### src/rtl/tape_reader_dev.sv
// Paper-tape reader emulator: buffers 5-bit tape codes from a host and presents them
// one at a time to the core's input port, with a fixed gap after each transfer.
module tape_reader_dev #(
    parameter int unsigned DEPTH    = 16,
    parameter int unsigned CHAR_GAP = 4
) (
    input  logic                     clk,
    input  logic                     resetn,
    input  logic                     host_wr_en,
    input  logic [4:0]               host_wr_data,
    input  logic                     host_clear,
    output logic                     host_full,
    output logic                     host_overflow,
    output logic [$clog2(DEPTH):0]   tape_count,
    output logic                     tape_empty,
    input  logic                     dev_input_rdy,
    output logic                     dev_input_val,
    output logic [4:0]               dev_input_data,
    output logic [15:0]              chars_sent
);

    localparam int unsigned PW = $clog2(DEPTH);
    localparam int unsigned CW = PW + 1;
    localparam int unsigned GW = (CHAR_GAP > 1) ? $clog2(CHAR_GAP) : 1;

    typedef enum logic [1:0] {StIdle, StPresent, StGap} state_e;

    state_e          state_q, state_d;
    logic [GW-1:0]   gap_q, gap_d;
    logic            val_q, val_d;
    logic [4:0]      data_q, data_d;
    logic [PW-1:0]   rd_ptr_q, wr_ptr_q;
    logic [CW-1:0]   count_q, count_d;
    logic            overflow_q;
    logic [15:0]     sent_q;
    logic [4:0]      mem [DEPTH];

    logic full, xfer, push, pop, drop;
    logic [4:0] head;

    assign full = (count_q == CW'(DEPTH));
    assign head = mem[rd_ptr_q];

    // A clear cancels any handshake that coincides with it.
    assign xfer = val_q && dev_input_rdy && !host_clear;
    assign pop  = xfer;
    // A pop frees the slot in the same cycle, so a write at full is still accepted then.
    assign push = host_wr_en && !host_clear && (!full || pop);
    assign drop = host_wr_en && !host_clear && full && !pop;

    assign count_d = count_q + {{(CW-1){1'b0}}, push} - {{(CW-1){1'b0}}, pop};

    always_comb begin
        state_d = state_q;
        gap_d   = gap_q;
        val_d   = val_q;
        data_d  = data_q;
        if (host_clear) begin
            state_d = StIdle;
            val_d   = 1'b0;
        end else begin
            unique case (state_q)
                StIdle: begin
                    val_d = 1'b0;
                    if (count_q != '0) begin
                        state_d = StPresent;
                        val_d   = 1'b1;
                        data_d  = head;
                    end
                end
                StPresent: begin
                    if (xfer) begin
                        state_d = StGap;
                        val_d   = 1'b0;
                        gap_d   = GW'(CHAR_GAP - 1);
                    end
                end
                StGap: begin
                    val_d = 1'b0;
                    if (gap_q == '0) begin
                        if (count_q != '0) begin
                            state_d = StPresent;
                            val_d   = 1'b1;
                            data_d  = head;
                        end else begin
                            state_d = StIdle;
                        end
                    end else begin
                        gap_d = gap_q - GW'(1);
                    end
                end
                default: begin
                    state_d = StIdle;
                    val_d   = 1'b0;
                end
            endcase
        end
    end

    always_ff @(posedge clk) begin
        if (!resetn) begin
            state_q    <= StIdle;
            gap_q      <= '0;
            val_q      <= 1'b0;
            data_q     <= '0;
            rd_ptr_q   <= '0;
            wr_ptr_q   <= '0;
            count_q    <= '0;
            overflow_q <= 1'b0;
            sent_q     <= '0;
        end else begin
            state_q <= state_d;
            gap_q   <= gap_d;
            val_q   <= val_d;
            data_q  <= data_d;
            if (xfer) begin
                sent_q <= sent_q + 16'd1;
            end
            if (host_clear) begin
                rd_ptr_q   <= '0;
                wr_ptr_q   <= '0;
                count_q    <= '0;
                overflow_q <= 1'b0;
            end else begin
                if (push) begin
                    wr_ptr_q <= wr_ptr_q + PW'(1);
                end
                if (pop) begin
                    rd_ptr_q <= rd_ptr_q + PW'(1);
                end
                count_q <= count_d;
                if (drop) begin
                    overflow_q <= 1'b1;
                end
            end
        end
    end

    always_ff @(posedge clk) begin
        if (resetn && push) begin
            mem[wr_ptr_q] <= host_wr_data;
        end
    end

    assign host_full      = full;
    assign host_overflow  = overflow_q;
    assign tape_count     = count_q;
    assign tape_empty     = (count_q == '0);
    assign dev_input_val  = val_q;
    assign dev_input_data = data_q;
    assign chars_sent     = sent_q;

endmodule

### config.mk
export PLATFORM = ihp-sg13g2
export DESIGN_NAME = tape_reader_dev
export DESIGN_NICKNAME = d
export VERILOG_FILES = /design/src/rtl/tape_reader_dev.sv
export SDC_FILE = /design/constraint.sdc
export NUM_CORES = 1
export LEC_CHECK = 0
export BUFFER_PORTS_ARGS = -buffer_cell sg13g2_buf_2
export CORE_UTILIZATION = 55
export CTS_BUF_LIST = sg13g2_buf_16
export CTS_CLUSTER_DIAMETER = 100
export CTS_CLUSTER_SIZE = 4
export DETAILED_ROUTE_END_ITERATION = 10
export GPL_TIMING_DRIVEN = 0
export MAX_ROUTING_LAYER = Metal4
export PLACE_DENSITY = 0.82
export SLEW_MARGIN = 20
export SYNTH_ARGS = -nofsm -noshare
export SYNTH_HDL_FRONTEND = slang
export SYNTH_SLANG_ARGS = --single-unit
### constraint.sdc
create_clock -name clk -period 2.12 [get_ports clk]
set_clock_uncertainty 0.05 [all_clocks]
set_input_delay 0.106 -clock clk [delete_from_list [all_inputs] [get_ports clk]]
set_output_delay 0.106 -clock clk [all_outputs]
set_load 0.01 [all_outputs]
==> results.json, run 1 <==
{
  "drv_fanout": 1,
  "arrival_ps": 1720,
  "synthXorXnorAreaFrac_pct": 1.580,
  "synth.distinct_cells": 32,
  "antenna_found_initial": 0,
  "grt_pass1_wl_um": 33700,
  "cts_tree": "done",
  "n_fill_cell": 686,
  "yosys_warnings": 1,
  "drive_gt1_share_pct": 15.66,
  "die_y_um": 176.6,
  "tap_cells": 0,
  "drv_slew": 0,
  "cts_resized": 0,
  "cts_buffer_depth": 3,
  "drt_iter0_drc": 279,
  "cap_violations": 0,
  "insertion_delay_ps": 280,
  "drt-metal2-wl_um": 11680,
  "hpwl_um": 14190,
  "ir_worst_vdd_v": 0.003901,
  "postRouteAntennaNets": 0,
  "max_freq_mhz": 623.2,
  "fin_util_pct": 73.86,
  "fin_setup_tns_ps": 0,
  "wire_per_inst_um": 30.22,
  "gp_congestion": 0.5533,
  "vias_per_cell": 6.074,
  "slew_headroom_pct": 82.20,
  "synth.area.mux_share_pct": 22.63,
  "numCtsBuffers": 49,
  "core_area_um2": 19740,
  "most-common-layout-cells": "dfrbpq_1 (124), tiehi (124), mux2_1 (85), buf_16 (49), buf_1 (45)",
  "cp_cell_sequence": "buf_1 -> buf_2 -> buf_1 -> mux4_1 -> mux4_1 -> nand2_1 -> a21oi_1",
  "first_pass_iters": 5,
  "holdBufCountCts": 0,
  "chipWidth_um": 176.6,
  "endpoint_kind": "register",
  "cts_root_buf": "buf_16",
  "vias": 4343,
  "grt_setup_unrepaired": "false",
  "synthSimpleGateAreaFrac_pct": 11.16,
  "leakagePower_uw": 0.4703,
  "synth_comb_area_leader": "multiplexers",
  "critPathSlowestCell": "buf_1",
  "crit_fanout": 8,
  "rows": 37,
  "antenna_cells": 0,
  "cts_setup_buffers": 0,
  "cp.required_ps": 2240,
  "wl_metal4_um": 1246,
  "total_power_uw": 7885,
  "setup_viol": 0,
  "power_density_nw_per_um2": 540.9,
  "crit_buf_inv": 3,
  "cp-start-kind": "register",
  "slowest_delay_ps": 380,
  "critPathTopFamily": "buffers and inverters",
  "syn-cell-area_um2": 11020,
  "floorplan.die_area_um2": 31180,
  "io_buffers": 31,
  "status": "complete, but fails checks",
  "cts.sinks": 124,
  "nets": 723,
  "cts_max_level": 5,
  "syn-mean-instance-area_um2": 22.54,
  "finalCritPeriodShare_pct": 75.69,
  "start_util_pct": 55.85,
  "synth_compound_area_share_pct": 3.407,
  "area_delta_synth_final_pct": 32.26,
  "grt_usage_pct": 13.35,
  "fin_hold_ws_ps": 42.63,
  "wl_metal3_um": 8680,
  "gr-total-overflow": 0,
  "violations": "fanout limit",
  "crit_type": "reg -> reg",
  "synth_cells": 489,
  "drc": 0,
  "drt_wl_total_um": 21610,
  "worst_pin_slew_ps": 446.2,
  "ys_seq_elements": 124,
  "grt_max_degree": 17,
  "clkSlewWorstSetupHoldPaths_ps": 20,
  "finalHoldViolCount": 0,
  "post-route-min-period_ps": 1605,
  "grt_pass1_vias": 4633,
  "ys_seq_area_share_pct": 55.11,
  "ios": 40,
  "hold_path_class": "in -> reg"
}
path summary, 6_finish.rpt:
path	from	end	slack [ps]	cells after the start
worst max-delay path	register	dev_input_data[0]$_SDFFE_PN0P_	520	7
worst max register to register	register	dev_input_data[0]$_SDFFE_PN0P_	520	7
worst min register to register	host_overflow$_SDFFE_PP0P_	host_overflow$_SDFFE_PP0P_	240	2
worst min-delay path	host_clear	tape_count[0]$_SDFF_PP0_	40	3
kinds of logic after synthesis:
group,after synthesis
muxes,110
AOI/OAI and AO/OA,39
DFF,124
xor gates and xnor gates,12
other,1
buffers and inverters,73
and+or+nand+nor,130
synth_stat cells, drive strengths merged:
library cell | instances | share of area, %
a21o | 1 | 0.12
a21oi | 21 | 1.7
a221oi | 3 | 0.40
a22oi | 1 | 0.098
and2 | 6 | 0.49
and3 | 8 | 0.92
and4 | 1 | 0.13
buf | 53 | 5.1
dfrbpq | 124 | 55
inv | 20 | 0.99
mux2 | 85 | 14
mux4 | 25 | 8.6
nand2 | 14 | 0.92
nand2b | 10 | 0.82
nand3 | 19 | 1.6
nand3b | 6 | 0.69
nand4 | 4 | 0.40
nor2 | 31 | 2.0
nor2b | 5 | 0.41
nor3 | 9 | 0.74
nor4 | 5 | 0.79
o21ai | 13 | 1.1
or2 | 5 | 0.41
or3 | 6 | 0.69
or4 | 1 | 0.13
tiehi | 1 | 0.066
xnor2 | 12 | 1.6
worst reg2reg max path, stage by stage, from the launching register on:
cell      delay, ps
dfrbpq_1        160
buf_1           100
buf_2           140
buf_1           380
mux4_1          360
mux4_1          210
nand2_1          50
a21oi_1          50
metrics by stage:
stage / worst slack (ps) / cells / instance area [um^2]
after floorplan: 940.1 / 612 / 11920
after global placement: 759.3 / 643 / 12200
after detailed placement: 563.9 / 661 / 12330
after CTS: 529.1 / 714 / 14570
after global routing: 440.6 / 715 / 14580
final: 515.4 / 715 / 14580
sequential cells by signal, indices dropped and copies added, names as in the netlist, named ones only:
signal	flops
state_q	2
wr_ptr_q	4
dev_input_data	5
chars_sent	16
host_overflow	1
rd_ptr_q	4
dev_input_val	1
tape_count	5
mem	80
gap_q	2
layout make-up:
class | count | area, um^2 | area share, %
clock buffers | 49 | 2223 | 15.25
repair buffers | 50 | 419.1 | 2.875
inverters | 20 | 108.9 | 0.7467
multi-input cells | 291 | 4275 | 29.32
flip-flops and latches | 124 | 6075 | 41.67
clock inverters | 4 | 21.77 | 0.1493
tie cells | 124 | 899.9 | 6.173
plain buffers | 53 | 557.0 | 3.821
power breakdown:
group / switching, uW / internal (uW)
sequential: 18.8 / 3240
combinational: 106 / 88.6
clock: 1090 / 3350
metal layers:
layer | share of wire (%) | vias to the layer above | track usage (%)
Metal5 | 0 | - | -
Metal4 | 5.8 | 0 | 0.5814
Metal3 | 40 | 148 | 13.73
Metal2 | 54 | 2023 | 25.62
Metal1 | - | 2172 | -
Power figures use the tool's default switching activity.
==> run 2: changes to the inputs <==
--- a/config.mk
+++ b/config.mk
@@ -6,14 +6,14 @@
 export NUM_CORES = 1
 export LEC_CHECK = 0
 export BUFFER_PORTS_ARGS = -buffer_cell sg13g2_buf_2
-export CORE_UTILIZATION = 55
+export CORE_UTILIZATION = 54
 export CTS_BUF_LIST = sg13g2_buf_16
 export CTS_CLUSTER_DIAMETER = 100
 export CTS_CLUSTER_SIZE = 4
 export DETAILED_ROUTE_END_ITERATION = 10
 export GPL_TIMING_DRIVEN = 0
 export MAX_ROUTING_LAYER = Metal4
-export PLACE_DENSITY = 0.82
+export PLACE_DENSITY = 0.84
 export SLEW_MARGIN = 20
 export SYNTH_ARGS = -nofsm -noshare
 export SYNTH_HDL_FRONTEND = slang
==> constraint.sdc (replaced) <==
create_clock -name clk -period 1.34 [get_ports clk]
set_clock_uncertainty 0.05 [all_clocks]
set_input_delay 0.067 -clock clk [delete_from_list [all_inputs] [get_ports clk]]
set_output_delay 0.067 -clock clk [all_outputs]
set_load 0.01 [all_outputs]
==> results.json, run 2 (synthesis gave the netlist of run 1 again) <==
{
  "final_common_cell": "tiehi",
  "hpwl_um": 13900,
  "worst_pin_slew_ps": 354.7,
  "drt_iter0_drc": 377,
  "cap_violations": 0,
  "vias": 4707,
  "io_buffers": 31,
  "crit_type": "reg -> reg",
  "drv_slew": 0,
  "top_register": "mem",
  "clkSlewWorstSetupHoldPaths_ps": 20,
  "cts_buffer_depth": 3,
  "cts.sinks": 124,
  "grt_pass1_vias": 4769,
  "cp.required_ps": 1450,
  "wire_per_inst_um": 32.98,
  "total_power_uw": 12530,
  "hold_path_class": "in -> reg",
  "crit_fanout": 5,
  "antenna_found_initial": 0,
  "grt_setup_unrepaired": "true",
  "endpoint_kind": "register",
  "area_delta_synth_final_pct": 35.39,
  "drc": 0,
  "numCtsBuffers": 49,
  "cp-start-kind": "register",
  "rrSetupSlack_ps": -40,
  "gr-total-overflow": 0,
  "power_density_nw_per_um2": 839.8,
  "power.switching_uw": 1972,
  "core_area_um2": 19940,
  "finalCritPeriodShare_pct": 103.2,
  "drt_wl_total_um": 24110,
  "postRouteAntennaNets": 0,
  "seqPwrFrac_pct": 41.1,
  "most-common-layout-cells": "tiehi (124), dfrbpq_1 (119), mux2_1 (85), buf_16 (50), buf_1 (48)",
  "first_pass_iters": 5,
  "antenna_cells": 0,
  "arrival_ps": 1490,
  "cp_cell_sequence": "nand3b_1 -> buf_1 -> nor2_1 -> nand3_1 -> buf_8 -> mux2_1",
  "drv_fanout": 1,
  "largest_reg_flops": 80,
  "setup_viol": 49,
  "rows": 37,
  "drive_gt1_share_pct": 18.19,
  "max_freq_mhz": 723.0,
  "ir_worst_vdd_v": 0.008711,
  "power_frac_comb_pct": 2.7,
  "cts_max_level": 5,
  "start_util_pct": 55.28,
  "ios": 40,
  "slowest_delay_ps": 240,
  "cts_tree": "done",
  "finalHoldViolCount": 0,
  "violations": "fanout limit, setup timing",
  "grt_max_degree": 17,
  "placed_area_um2": 12330,
  "post-route-min-period_ps": 1383,
  "critPathTopFamily": "simple AND/OR/NAND/NOR gates",
  "floorplan.die_area_um2": 31640,
  "die_y_um": 177.9,
  "critPathSlowestCell": "nor2_1",
  "p_clk_share_pct": 56.3,
  "n_fill_cell": 680,
  "grt_usage_pct": 14.09,
  "sw_frac_of_total_pct": 15.74,
  "gp_congestion": 0.5537,
  "nets": 739,
  "fin_ws_ps": -43.20,
  "tap_cells": 0,
  "crit_buf_inv": 2,
  "grt_pass1_wl_um": 35690,
  "cts_root_buf": "buf_16",
  "slew_headroom_pct": 85.85,
  "insertion_delay_ps": 300,
  "vias_per_cell": 6.439,
  "internal_power_uw": 10560,
  "leakagePower_uw": 0.4684,
  "finish.instance_area_um2": 14920,
  "status": "complete, but fails checks",
  "chipWidth_um": 177.9
}
==> run 2: cell count changes in the layout (fill, tap and decap cells not counted), moves of 3 or more <==
cell      delta
buf_8       +10
dfrbpq_1     -5
dfrbpq_2     +5
buf_1        +3
buf_2        +3
==> run 2: tightest hold or removal path, stage by stage <==
cell      delay (ps)
buf_4             90
nand2b_1          70
buf_1             70
a21oi_1           40
==> run 2: routing by layer <==
metal | global-route usage, % | vias to the layer above | wire, um
Metal4 | 1.085 | 0 | 1585
Metal5 | - | - | 0
Metal2 | 26.53 | 2254 | 13060
Metal3 | 14.54 | 243 | 9457
Metal1 | - | 2210 | -
==> run 2: final cells by class <==
| cell class | instances | area (um^2) | share of cell area [%] |
|---|---|---|---|
| sequential | 124 | 6084 | 40.77 |
| multi-input combinational | 291 | 4293 | 28.77 |
| clock buffer | 49 | 2223 | 14.89 |
| tie | 124 | 899.9 | 6.030 |
| timing repair buffer | 67 | 664.1 | 4.450 |
| buffer | 52 | 629.6 | 4.219 |
| inverter | 20 | 108.9 | 0.7295 |
| clock inverter | 4 | 21.77 | 0.1459 |
==> run 2: what timing repair did <==
action                     4_1_cts  5_1_grt
pin swaps                        3        5
gates resized for setup         18       22
setup buffers                    6       10
setup endpoints to repair       88       99
hold buffers                     1        0
hold endpoints to repair         1        0
==> run 2: path summary, 6_finish.rpt <==
| kind | from | end | depth (start not counted) |
|---|---|---|---|
| worst max-delay path | wr_ptr_q[0]$_SDFFE_PP0P_ | mem[13][2]$_DFFE_PP_ | 6 |
| worst max register to register | wr_ptr_q[0]$_SDFFE_PP0P_ | mem[13][2]$_DFFE_PP_ | 6 |
| worst min-delay path | host_clear | dev_input_val$_SDFFE_PP0P_ | 4 |
| worst min register to register | host_overflow$_SDFFE_PP0P_ | host_overflow$_SDFFE_PP0P_ | 2 |
==> run 2: per-stage QoR <==
| stage | utilization, % | TNS, ps | setup slack [ps] | hold slack, ps | instances |
|---|---|---|---|---|---|
| after floorplan | - | 0 | 160.1 | 191.2 | 612 |
| after global placement | 61.17 | -554.3 | -23.44 | 233.2 | 643 |
| after detailed placement | 61.86 | -9823 | -238.3 | 234.5 | 662 |
| after CTS | 73.80 | 0 | 6.704 | 6.111 | 722 |
| after global routing | 74.85 | -9133 | -190.7 | -25.41 | 731 |
| final | 74.85 | -653.2 | -43.20 | 28.97 | 731 |
==> run 2: power by group through the flow <==
stage	Combinational [uW]	Clock, uW	Sequential [uW]
6_report	332	7050	5150
5_1_grt	361	7270	5150
4_1_cts	306	7040	5150
3_5_place_dp	289	0	5180
3_3_place_gp	273	0	5170
2_1_floorplan	217	0	5170
